===== config.mk =====
export PLATFORM = ihp-sg13g2
export DESIGN_NAME = a_skid_buf
export DESIGN_NICKNAME = d
export VERILOG_FILES = /design/src/rtl/fflop_pkg.sv /design/src/rtl/a_latch.sv /design/src/rtl/a_skid_buf.sv
export SDC_FILE = /design/constraint.sdc
export NUM_CORES = 1
export LEC_CHECK = 0
export BUFFER_PORTS_ARGS = -buffer_cell sg13g2_buf_2
export CORE_MARGIN = 20
export CORE_UTILIZATION = 38
export DETAILED_ROUTE_END_ITERATION = 16
export PLACE_DENSITY = 0.63
export SKIP_CTS_REPAIR_TIMING = 1
export SLEW_MARGIN = 0
export SYNTH_ARGS = -nofsm -noshare
export SYNTH_HDL_FRONTEND = slang
export SYNTH_HIERARCHICAL = 1
export SYNTH_SLANG_ARGS = --single-unit

===== constraint.sdc =====
create_clock -name clk -period 1 [get_ports clk]
set_clock_uncertainty 0.1 [all_clocks]
set_input_delay 0.05 -clock clk [delete_from_list [all_inputs] [get_ports clk]]
set_output_delay 0.05 -clock clk [all_outputs]
set_load 0.1 [all_outputs]

===== src/rtl/fflop_pkg.sv =====
// rtl/fflop_pkg.sv - shared state encoding and widths for the fflop shelf
package fflop_pkg;

  typedef enum logic [1:0] {
    EMPTY = 2'b00,
    BUSY  = 2'b01,
    FULL  = 2'b10
  } state_e;

  localparam int STAT_W = 16;

endpackage


===== src/rtl/a_latch.sv =====
// rtl/a_latch.sv - enabled data register with async active-low reset
module a_latch #(
  parameter int              SIZE    = 8,
  parameter logic [SIZE-1:0] RST_VAL = {SIZE{1'b0}}
) (
  input  logic            clk,
  input  logic            rst_n,
  input  logic            ena,
  input  logic [SIZE-1:0] idat,
  output logic [SIZE-1:0] odat
);

  logic [SIZE-1:0] dat_d;
  logic [SIZE-1:0] dat_q;

  always_comb begin
    dat_d = dat_q;
    if (ena) dat_d = idat;
  end

  always_ff @(posedge clk or negedge rst_n) begin
    if (!rst_n) dat_q <= RST_VAL;
    else        dat_q <= dat_d;
  end

  assign odat = dat_q;

endmodule


===== src/rtl/a_skid_buf.sv =====
// rtl/a_skid_buf.sv - two-entry valid/ready skid buffer, registered i_rdy/o_vld
// Optional stall counter output stall_cnt when A_SKID_BUF_STAT_EN is defined.
module a_skid_buf
  import fflop_pkg::*;
#(
  parameter int              SIZE    = 8,
  parameter logic [SIZE-1:0] RST_VAL = {SIZE{1'b0}}
) (
  input  logic              clk,
  input  logic              rst_n,
  input  logic              i_vld,
  output logic              i_rdy,
  input  logic [SIZE-1:0]   idat,
  output logic              o_vld,
  input  logic              o_rdy,
  output logic [SIZE-1:0]   odat
`ifdef A_SKID_BUF_STAT_EN
  ,
  output logic [STAT_W-1:0] stall_cnt
`endif
);

  state_e          state_d;
  state_e          state_q;
  logic            load_main;
  logic            load_skid;
  logic            sel_skid;
  logic            in_xfer;
  logic            out_xfer;
  logic [SIZE-1:0] skid_dat;
  logic [SIZE-1:0] main_din;

  // Handshake outputs decode only the state register, so o_rdy never reaches i_rdy.
  assign i_rdy    = (state_q == EMPTY) || (state_q == BUSY);
  assign o_vld    = (state_q == BUSY)  || (state_q == FULL);
  assign in_xfer  = i_vld && i_rdy;
  assign out_xfer = o_vld && o_rdy;

  always_comb begin
    state_d   = state_q;
    load_main = 1'b0;
    load_skid = 1'b0;
    sel_skid  = 1'b0;
    case (state_q)
      EMPTY: begin
        if (in_xfer) begin
          state_d   = BUSY;
          load_main = 1'b1;
        end
      end
      BUSY: begin
        if (in_xfer && out_xfer) begin
          load_main = 1'b1;
        end else if (in_xfer) begin
          state_d   = FULL;
          load_skid = 1'b1;
        end else if (out_xfer) begin
          state_d   = EMPTY;
        end
      end
      FULL: begin
        if (out_xfer) begin
          state_d   = BUSY;
          load_main = 1'b1;
          sel_skid  = 1'b1;
        end
      end
      default: state_d = EMPTY;
    endcase
  end

  always_ff @(posedge clk or negedge rst_n) begin
    if (!rst_n) state_q <= EMPTY;
    else        state_q <= state_d;
  end

  assign main_din = sel_skid ? skid_dat : idat;

  a_latch #(.SIZE(SIZE), .RST_VAL(RST_VAL)) u_main (
    .clk   (clk),
    .rst_n (rst_n),
    .ena   (load_main),
    .idat  (main_din),
    .odat  (odat)
  );

  a_latch #(.SIZE(SIZE), .RST_VAL(RST_VAL)) u_skid (
    .clk   (clk),
    .rst_n (rst_n),
    .ena   (load_skid),
    .idat  (idat),
    .odat  (skid_dat)
  );

`ifdef A_SKID_BUF_STAT_EN
  logic [STAT_W-1:0] stall_cnt_d;
  logic [STAT_W-1:0] stall_cnt_q;

  always_comb begin
    stall_cnt_d = stall_cnt_q;
    if (o_vld && !o_rdy && (stall_cnt_q != {STAT_W{1'b1}}))
      stall_cnt_d = stall_cnt_q + 1'b1;
  end

  always_ff @(posedge clk or negedge rst_n) begin
    if (!rst_n) stall_cnt_q <= '0;
    else        stall_cnt_q <= stall_cnt_d;
  end

  assign stall_cnt = stall_cnt_q;
`endif

endmodule


## After elaboration in Yosys (flattened, before gate mapping)

Cells that the tools add are included.

- Equal/unequal tests: 6
- Muxes and demuxes: 14
- Reductions and logical operators: 7

Operator list:

| operator | count |
|---|---|
| 2-bit two-way mux | 5 |
| 8-bit two-way mux | 1 |
| 1-bit two-way mux | 6 |
| 2-bit inequality test (second input constant) | 3 |
| 2-bit one-hot mux with 3 select lines | 1 |
| 4-bit AND reduction | 1 |
| 1-bit logical AND | 3 |
| 3-bit inequality test (second input constant) | 1 |
| 1-bit one-hot mux with 3 select lines | 1 |
| 2-bit by 1-bit == test with 1-bit output (second input constant) | 1 |
| 2-bit == test (second input constant) | 1 |
| 2-bit logical NOT | 1 |
| 1-bit logical OR | 2 |

- Register bits: 18
- Output and inout bits: 10
- Logic and storage cells: 30

## Depth between registers and ports, before layout

Gate-level depths: netlist of run 1.

- Word-level depth: 7
- Mapped depth: 6
- Depth with buffers taken out: 4

## Cells and area by module

The synthesis of run 1 kept the hierarchy.

By module, submodules not included:

| module | times used | cells an instance | area an instance (sq um) | seq. area each (sq um) |
|---|---|---|---|---|
| a_latch | 2 | 17 | 582.4 | 391.9 |
| a_skid_buf | 1 | 24 | 391.9 | 98.0 |

## Least setup slack after synthesis of run 1

Ideal clock, no wire load.

- Kind: register -> register
- Start point: register state_q[1]
- End point: register u_main.dat_q[0], in the netlist u_main/odat[0]
- Library setup time: 0.126 ns
- Data arrival time: 0.796 ns
- Required time: 0.774 ns
- Slack: -0.022 ns
- Stages on the path, launching flop included: 7
- Buffers on the path: 2
- Cells stage by stage: dfrbpq_1 > nor2b_2 > nand2_2 > buf_8 > nand2_1 > buf_16 > mux2_1

- Longest elaborated chain between the ends: 6

RTL lines:

| element | RTL line | source |
|---|---|---|
| start: declaration | a_skid_buf.sv:24 | `state_e state_q;` |
| start signal: assignment | a_skid_buf.sv:74 | `else state_q <= state_d;` |
| 2-bit by 1-bit == test with 1-bit output, or another cell as far along | a_skid_buf.sv:34, a_skid_buf.sv:35, a_skid_buf.sv:44 |  |
| 1-bit logical OR, on equally long branches | a_skid_buf.sv:34, a_skid_buf.sv:35 |  |
| 1-bit logical AND, on equally long branches | a_skid_buf.sv:36, a_skid_buf.sv:37 |  |
| 1-bit logical AND | a_skid_buf.sv:52 | `if (in_xfer && out_xfer) begin` |
| 1-bit two-way mux | a_skid_buf.sv:52 |  |
| 1-bit one-hot mux with 3 select lines (*) | a_skid_buf.sv:44 | `case (state_q)` |
| net load_main | a_skid_buf.sv:25 | `logic load_main;` |
| end signal: assignment | a_latch.sv:23 | `else dat_q <= dat_d;` |
| end: declaration | a_latch.sv:14 | `logic [SIZE-1:0] dat_q;` |

The timed path passes the listed nets; every way through them passes the cells marked *.
A chain may end at the register's enable or synchronous reset.

## Final worst setup path of run 1

- Start point: register state_q[1]
- End point: register u_main.dat_q[4], in the netlist u_main/odat[4]

The elaborated chain is that of the path after synthesis.

==> run metrics, run 1 <==
Routed Antenna Nets 0; DRT Pass-1 Iters 4; worst path arrival time 0.94 ns; CP max FO 4; HPWL Detailed 1.89 mm; post-synth top area share 56.6%; kind of critical path flip-flop to flip-flop; most common cell in the synthesized netlist mux2_1; minimum clock period 0.980 ns; yosys warns 5; static leakage 128 nW; power per cell area 1140 nW/µm²; placed cells 82; # rows 16; cell accounting for the most synthesized area dfrbpq_1; final hold violation count 0; core area 3860 µm²; Reg2Reg Capture Point u_main/odat[4]$_DFFE_PN0P_; P&R area growth vs syn 27.7%; initial antenna violation count 0; synth cell count leaders mux2_1 (24), dfrbpq_1 (18), buf_16 (2), nand2_1 (2), nor2b_1 (2); Slew @ Worst Pin 0.216 ns; fmax 1020 MHz; clk slew on worst S/H paths 0.06 ns; crit-path cells buf_1 > nor2b_2 > nand2_1 > nand2_2 > buf_4 > mux2_1; cells on worst reg2reg path 6; Max VDD drop 0.00891 V; CTS tree done; Vias 537; Die H 104 µm; Reg area 885 µm²; pins over their fanout limit 0; utilization after layout 51.5%; clock root cell buf_2; Antenna Cells 0; post-synthesis cell type count 15; first-pass GRT wire length 3.80 mm; Most used DFF post-synth dfrbpq_1; Vias/cell 5.11; nature of the critical path endpoint flip-flop; fin crit share 98.0%; Initial Utilization 40.3%; status completed; final setup fails 0; mean post-synth cell area 26.8 µm²; H-tree levels 2; clk sinks 18; Buffers & Inverters on Critical Path 2; max_cap viols 0; CP required 0.96 ns; total CTS buffers 5; Nets 116; DRT Wirelength 2.52 mm; non-filler cells, final 105; RSZ-0062 raised after global routing true; Overall Power 2.26 mW; pin count of the biggest net entering global routing 9; Placer Congestion 0.472; Rel. slew slack 91.4%; routed length per placed instance 24.0 µm; gr ovfl total 0; IO Count 22; synthesized area 1560 µm²; max-slew violation count 0; HP Class primary input to async pin; # port buffers 21; Fill cells 232; Reg2Reg Setup Slack 0.02 ns; Initial DRC Count 22; Seq/Total Area, Yosys 56.6%; vias in the first global route 573; area taken by multi-input logic gates 566 µm²; Tapcells 0; syn_nets 70; CTS max path bufs 2; Worst Hold Slack 0.0173 ns; post-synthesis register bit count 18; clock latency on the worst-skew pair 0.18 ns; Critical Path Max Stage Delay 0.20 ns; total global-route track usage 3.42%; share of layout cells above drive strength 1 39.0%; Setup Total Neg Slack 0 ns; critical path's top delay family simple AND/OR/NAND/NOR gates; Syn Inst Count 58; DRC viols 0; Critical Path Start Type flip-flop; CP max-delay cell dfrbpq_2; Synth area leaders dfrbpq_1 (57%), mux2_1 (28%), buf_16 (5.8%), buf_8 (1.5%), nor2b_1 (1.2%); die width 104 µm; total die area 10800 µm²; reg-to-reg startpoint state_q[1]$_DFFE_PN0P_
==> sequential cells by signal, indices dropped and copies added (netlist names) <==
register and count:
u_main/odat 8, state_q 2, u_skid/odat 8
==> cell usage in the layout (no fill, tap or decap) <==
cell and count:
nand2b_1 1, dfrbpq_1 16, or3_2 1, inv_1 3, nand3_1 1, buf_1 6
dlygate4sd3_1 9, buf_4 3, buf_2 29, a21oi_1 1, buf_8 1, nand2_1 1
mux2_1 24, xor2_1 1, nor2b_2 3, dfrbpq_2 2, nor2_1 1, nand2_2 2
==> metrics by stage <==
stage / worst slack [ns] / cell area (µm²)
CTS: -0.0183 / 1750
detailed placement: 0.00742 / 1690
finish: 0.0203 / 1990
global route: -0.0441 / 1990
global placement: 0.0300 / 1690
floorplan: 0.00223 / 1560
==> per-layer routing <==
layer / vias up / GRT usage, % / wire, µm
Metal1: 307 / - / -
Metal5: - / 0 / 0
Metal3: 2 / 5.11 / 1020
Metal4: 0 / 0 / 10
Metal2: 228 / 9.11 / 1490
==> worst max-delay path by stage <==
stage                                       endpoint  slack, ns                    from  depth (start not counted)
after floorplan                                o_vld      0.002  state_q[0]$_DFFE_PN0P_                          1
after global placement    u_main/odat[0]$_DFFE_PN0P_       0.03  state_q[1]$_DFFE_PN0P_                          5
after detailed placement  u_main/odat[5]$_DFFE_PN0P_      0.007  state_q[1]$_DFFE_PN0P_                          5
after CTS                 u_main/odat[5]$_DFFE_PN0P_      -0.02  state_q[1]$_DFFE_PN0P_                          5
after global routing      u_main/odat[5]$_DFFE_PN0P_      -0.04  state_q[1]$_DFFE_PN0P_                          6
final                     u_main/odat[4]$_DFFE_PN0P_       0.02  state_q[1]$_DFFE_PN0P_                          6
==> cells by family after synthesis <==
logic type             count (synthesis)  share of synthesized area, %
AO/OA/AOI/OAI                          1                         0.583
buffers and inverters                  4                          7.69
AND/OR/NAND/NOR                       10                          6.18
multiplexers                          24                          28.0
XOR/XNOR                               1                         0.932
flip-flops                            18                          56.6
==> power by group <==
group          internal (mW)  switching [mW]
Clock                  0.117           0.156
Combinational          0.246           0.439
Sequential              1.24          0.0704
Total                   1.60           0.665
==> final cells by class <==
type,count,share of cell area (%)
Sequential cell,18,44.5
Inverter,1,0.274
Clock inverter,2,0.547
Multi-Input combinational cell,36,28.5
Clock buffer,6,2.65
Timing Repair Buffer,42,23.5
(Power assumes the default switching activity.)
==> run 2, diff against run 1 <==
--- a/config.mk
+++ b/config.mk
@@ -6,10 +6,12 @@
 export NUM_CORES = 1
 export LEC_CHECK = 0
 export BUFFER_PORTS_ARGS = -buffer_cell sg13g2_buf_2
+export CELL_PAD_IN_SITES_DETAIL_PLACEMENT = 1
+export CELL_PAD_IN_SITES_GLOBAL_PLACEMENT = 1
 export CORE_MARGIN = 20
 export CORE_UTILIZATION = 38
 export DETAILED_ROUTE_END_ITERATION = 16
-export PLACE_DENSITY = 0.63
+export PLACE_DENSITY = 0.73
 export SKIP_CTS_REPAIR_TIMING = 1
 export SLEW_MARGIN = 0
 export SYNTH_ARGS = -nofsm -noshare
==> constraint.sdc (replaced) <==
create_clock -name clk -period 1 [get_ports clk]
set_clock_uncertainty 0.1 [all_clocks]
set_input_delay 0.1 -clock clk [delete_from_list [all_inputs] [get_ports clk]]
set_output_delay 0.1 -clock clk [all_outputs]
set_load 0.1 [all_outputs]
==> run metrics, run 2 (synthesis gave the netlist of run 1 again) <==
clock root cell buf_2 (unchanged); WL Metal3 1.19 mm (was 1.02 mm); commonest cells after routing, fill and taps aside buf_2 (28), mux2_1 (24), dfrbpq_1 (16), dlygate4sd3_1 (9), buf_1 (4) (was buf_2 (29), mux2_1 (24), dfrbpq_1 (16), dlygate4sd3_1 (9), buf_1 (6)); CP max FO 5 (was 4); vias in the first global route 607 (was 573); status finished with violations (was completed); # port buffers 21 (unchanged); H-tree levels 2 (unchanged); total CTS buffers 5 (unchanged); clk slew on worst S/H paths 0.06 ns (about the same); kind of critical path flip-flop to flip-flop (unchanged); Post-DP Area 1730 µm² (was 1690 µm²); clk sinks 18 (unchanged); Initial Utilization 40.3% (unchanged); power per cell area 1160 nW/µm² (was 1140 nW/µm²); initial antenna violation count 0 (unchanged); Nets 113 (was 116); first-pass GRT wire length 4.08 mm (was 3.80 mm); PnR worst setup slack -0.00178 ns (was 0.0203 ns); failing checks setup timing; max_cap viols 0 (unchanged); Overall Power 2.27 mW (was 2.26 mW); gr ovfl total 0 (unchanged); Die H 104 µm (unchanged); Fill cells 244 (was 232); RSZ-0062 raised after global routing true (unchanged); CTS max path bufs 2 (unchanged); CTS tree done (unchanged); max-slew violation count 0 (unchanged); non-filler cells, final 102 (was 105); Max VDD drop 0.00242 V (was 0.00891 V); HP Class primary input to async pin (unchanged); worst path arrival time 0.98 ns (was 0.94 ns); placed cells 83 (was 82); Metal4 WL 14 µm (was 10 µm); static leakage 124 nW (was 128 nW); Tapcells 0 (unchanged); Routed Antenna Nets 0 (unchanged); HPWL Detailed 2.06 mm (was 1.89 mm); # rows 16 (unchanged); Critical Path Start Type flip-flop (unchanged); DRT Wirelength 2.80 mm (was 2.52 mm); total global-route track usage 3.80% (was 3.42%); WL Metal2 1.59 mm (was 1.49 mm); Initial DRC Count 21 (was 22); clock latency on the worst-skew pair 0.19 ns (was 0.18 ns); core area 3860 µm² (unchanged); Rel. slew slack 91.3% (was 91.4%); share of layout cells above drive strength 1 37.3% (was 39.0%); DRC viols 0 (unchanged); DRT Pass-1 Iters 4 (unchanged); Final Cell Area 1970 µm² (was 1990 µm²); pin count of the biggest net entering global routing 9 (unchanged); final hold violation count 0 (unchanged); final setup fails 1 (was 0); fin crit share 100% (was 98.0%); Vias/cell 5.47 (was 5.11); P&R area growth vs syn 26.3% (was 27.7%); Antenna Cells 0 (unchanged); die width 104 µm (unchanged); pre-CTS WS -0.0134 ns (was 0.00742 ns); Slew @ Worst Pin 0.219 ns (was 0.216 ns); CP required 0.98 ns (was 0.96 ns); pins over their fanout limit 0 (unchanged); fmax 998 MHz (was 1020 MHz); total die area 10800 µm² (unchanged); commonest non-fill, non-tap cell in the layout buf_2 (unchanged); nature of the critical path endpoint flip-flop (unchanged); minimum clock period 1.00 ns (was 0.980 ns); Placer Congestion 0.473 (was 0.472); IO Count 22 (unchanged); routed length per placed instance 27.5 µm (was 24.0 µm); Vias 558 (was 537)
-- run 2: final cells by class --
class,instances,area (µm²),area share (%)
clock buffer,6,52.6,2.68
inverter,1,5.44,0.277
timing repair buffer,39,454,23.1
sequential,18,885,45.0
clock inverter,2,10.9,0.554
multi-input combinational,36,559,28.4
-- run 2: path summary, 6_finish.rpt --
kind                                             from                         end  slack [ns]  depth (start not counted)
max                            state_q[1]$_DFFE_PN0P_  u_main/odat[6]$_DFFE_PN0P_      -0.002                          5
min                                             rst_n      state_q[0]$_DFFE_PN0P_        0.04                          1
max reg2reg                    state_q[1]$_DFFE_PN0P_  u_main/odat[6]$_DFFE_PN0P_      -0.002                          5
min reg2reg                u_main/odat[2]$_DFFE_PN0P_  u_main/odat[2]$_DFFE_PN0P_        0.22                          1
max in group asynchronous                       rst_n  u_main/odat[1]$_DFFE_PN0P_        0.54                          2
min in group clk                                i_vld      state_q[0]$_DFFE_PN0P_        0.05                          3
-- run 2: power breakdown --
group	internal [mW]	switching, mW
clock	0.117	0.163
combinational	0.247	0.440
sequential	1.24	0.0718
total	1.60	0.675
-- run 2: routing by layer --
layer / share of wire [%] / global-route usage [%] / vias to the layer above
Metal5: 0 / 0 / -
Metal4: 0.50 / 0 / 0
Metal3: 43 / 6.09 / 2
Metal2: 57 / 9.56 / 255
Metal1: - / - / 301
-- run 2: critical path: stages (launching register included) --
cell and delay (ns):
dfrbpq_2 0.22, nor2b_2 0.13, nand2_2 0.08, buf_2 0.11
mux2_1 0.14, mux2_1 0.11
-- run 2: per-stage QoR --
step                hold slack (ns)  setup TNS (ns)  util (%)
floorplan                    0.0558         -0.0478         -
global placement              0.137               0      44.7
detailed placement            0.157         -0.0374      44.7
CTS                         -0.0501          -0.104      46.3
global route                 0.0218          -0.398      50.9
finish                       0.0423        -0.00178      50.9
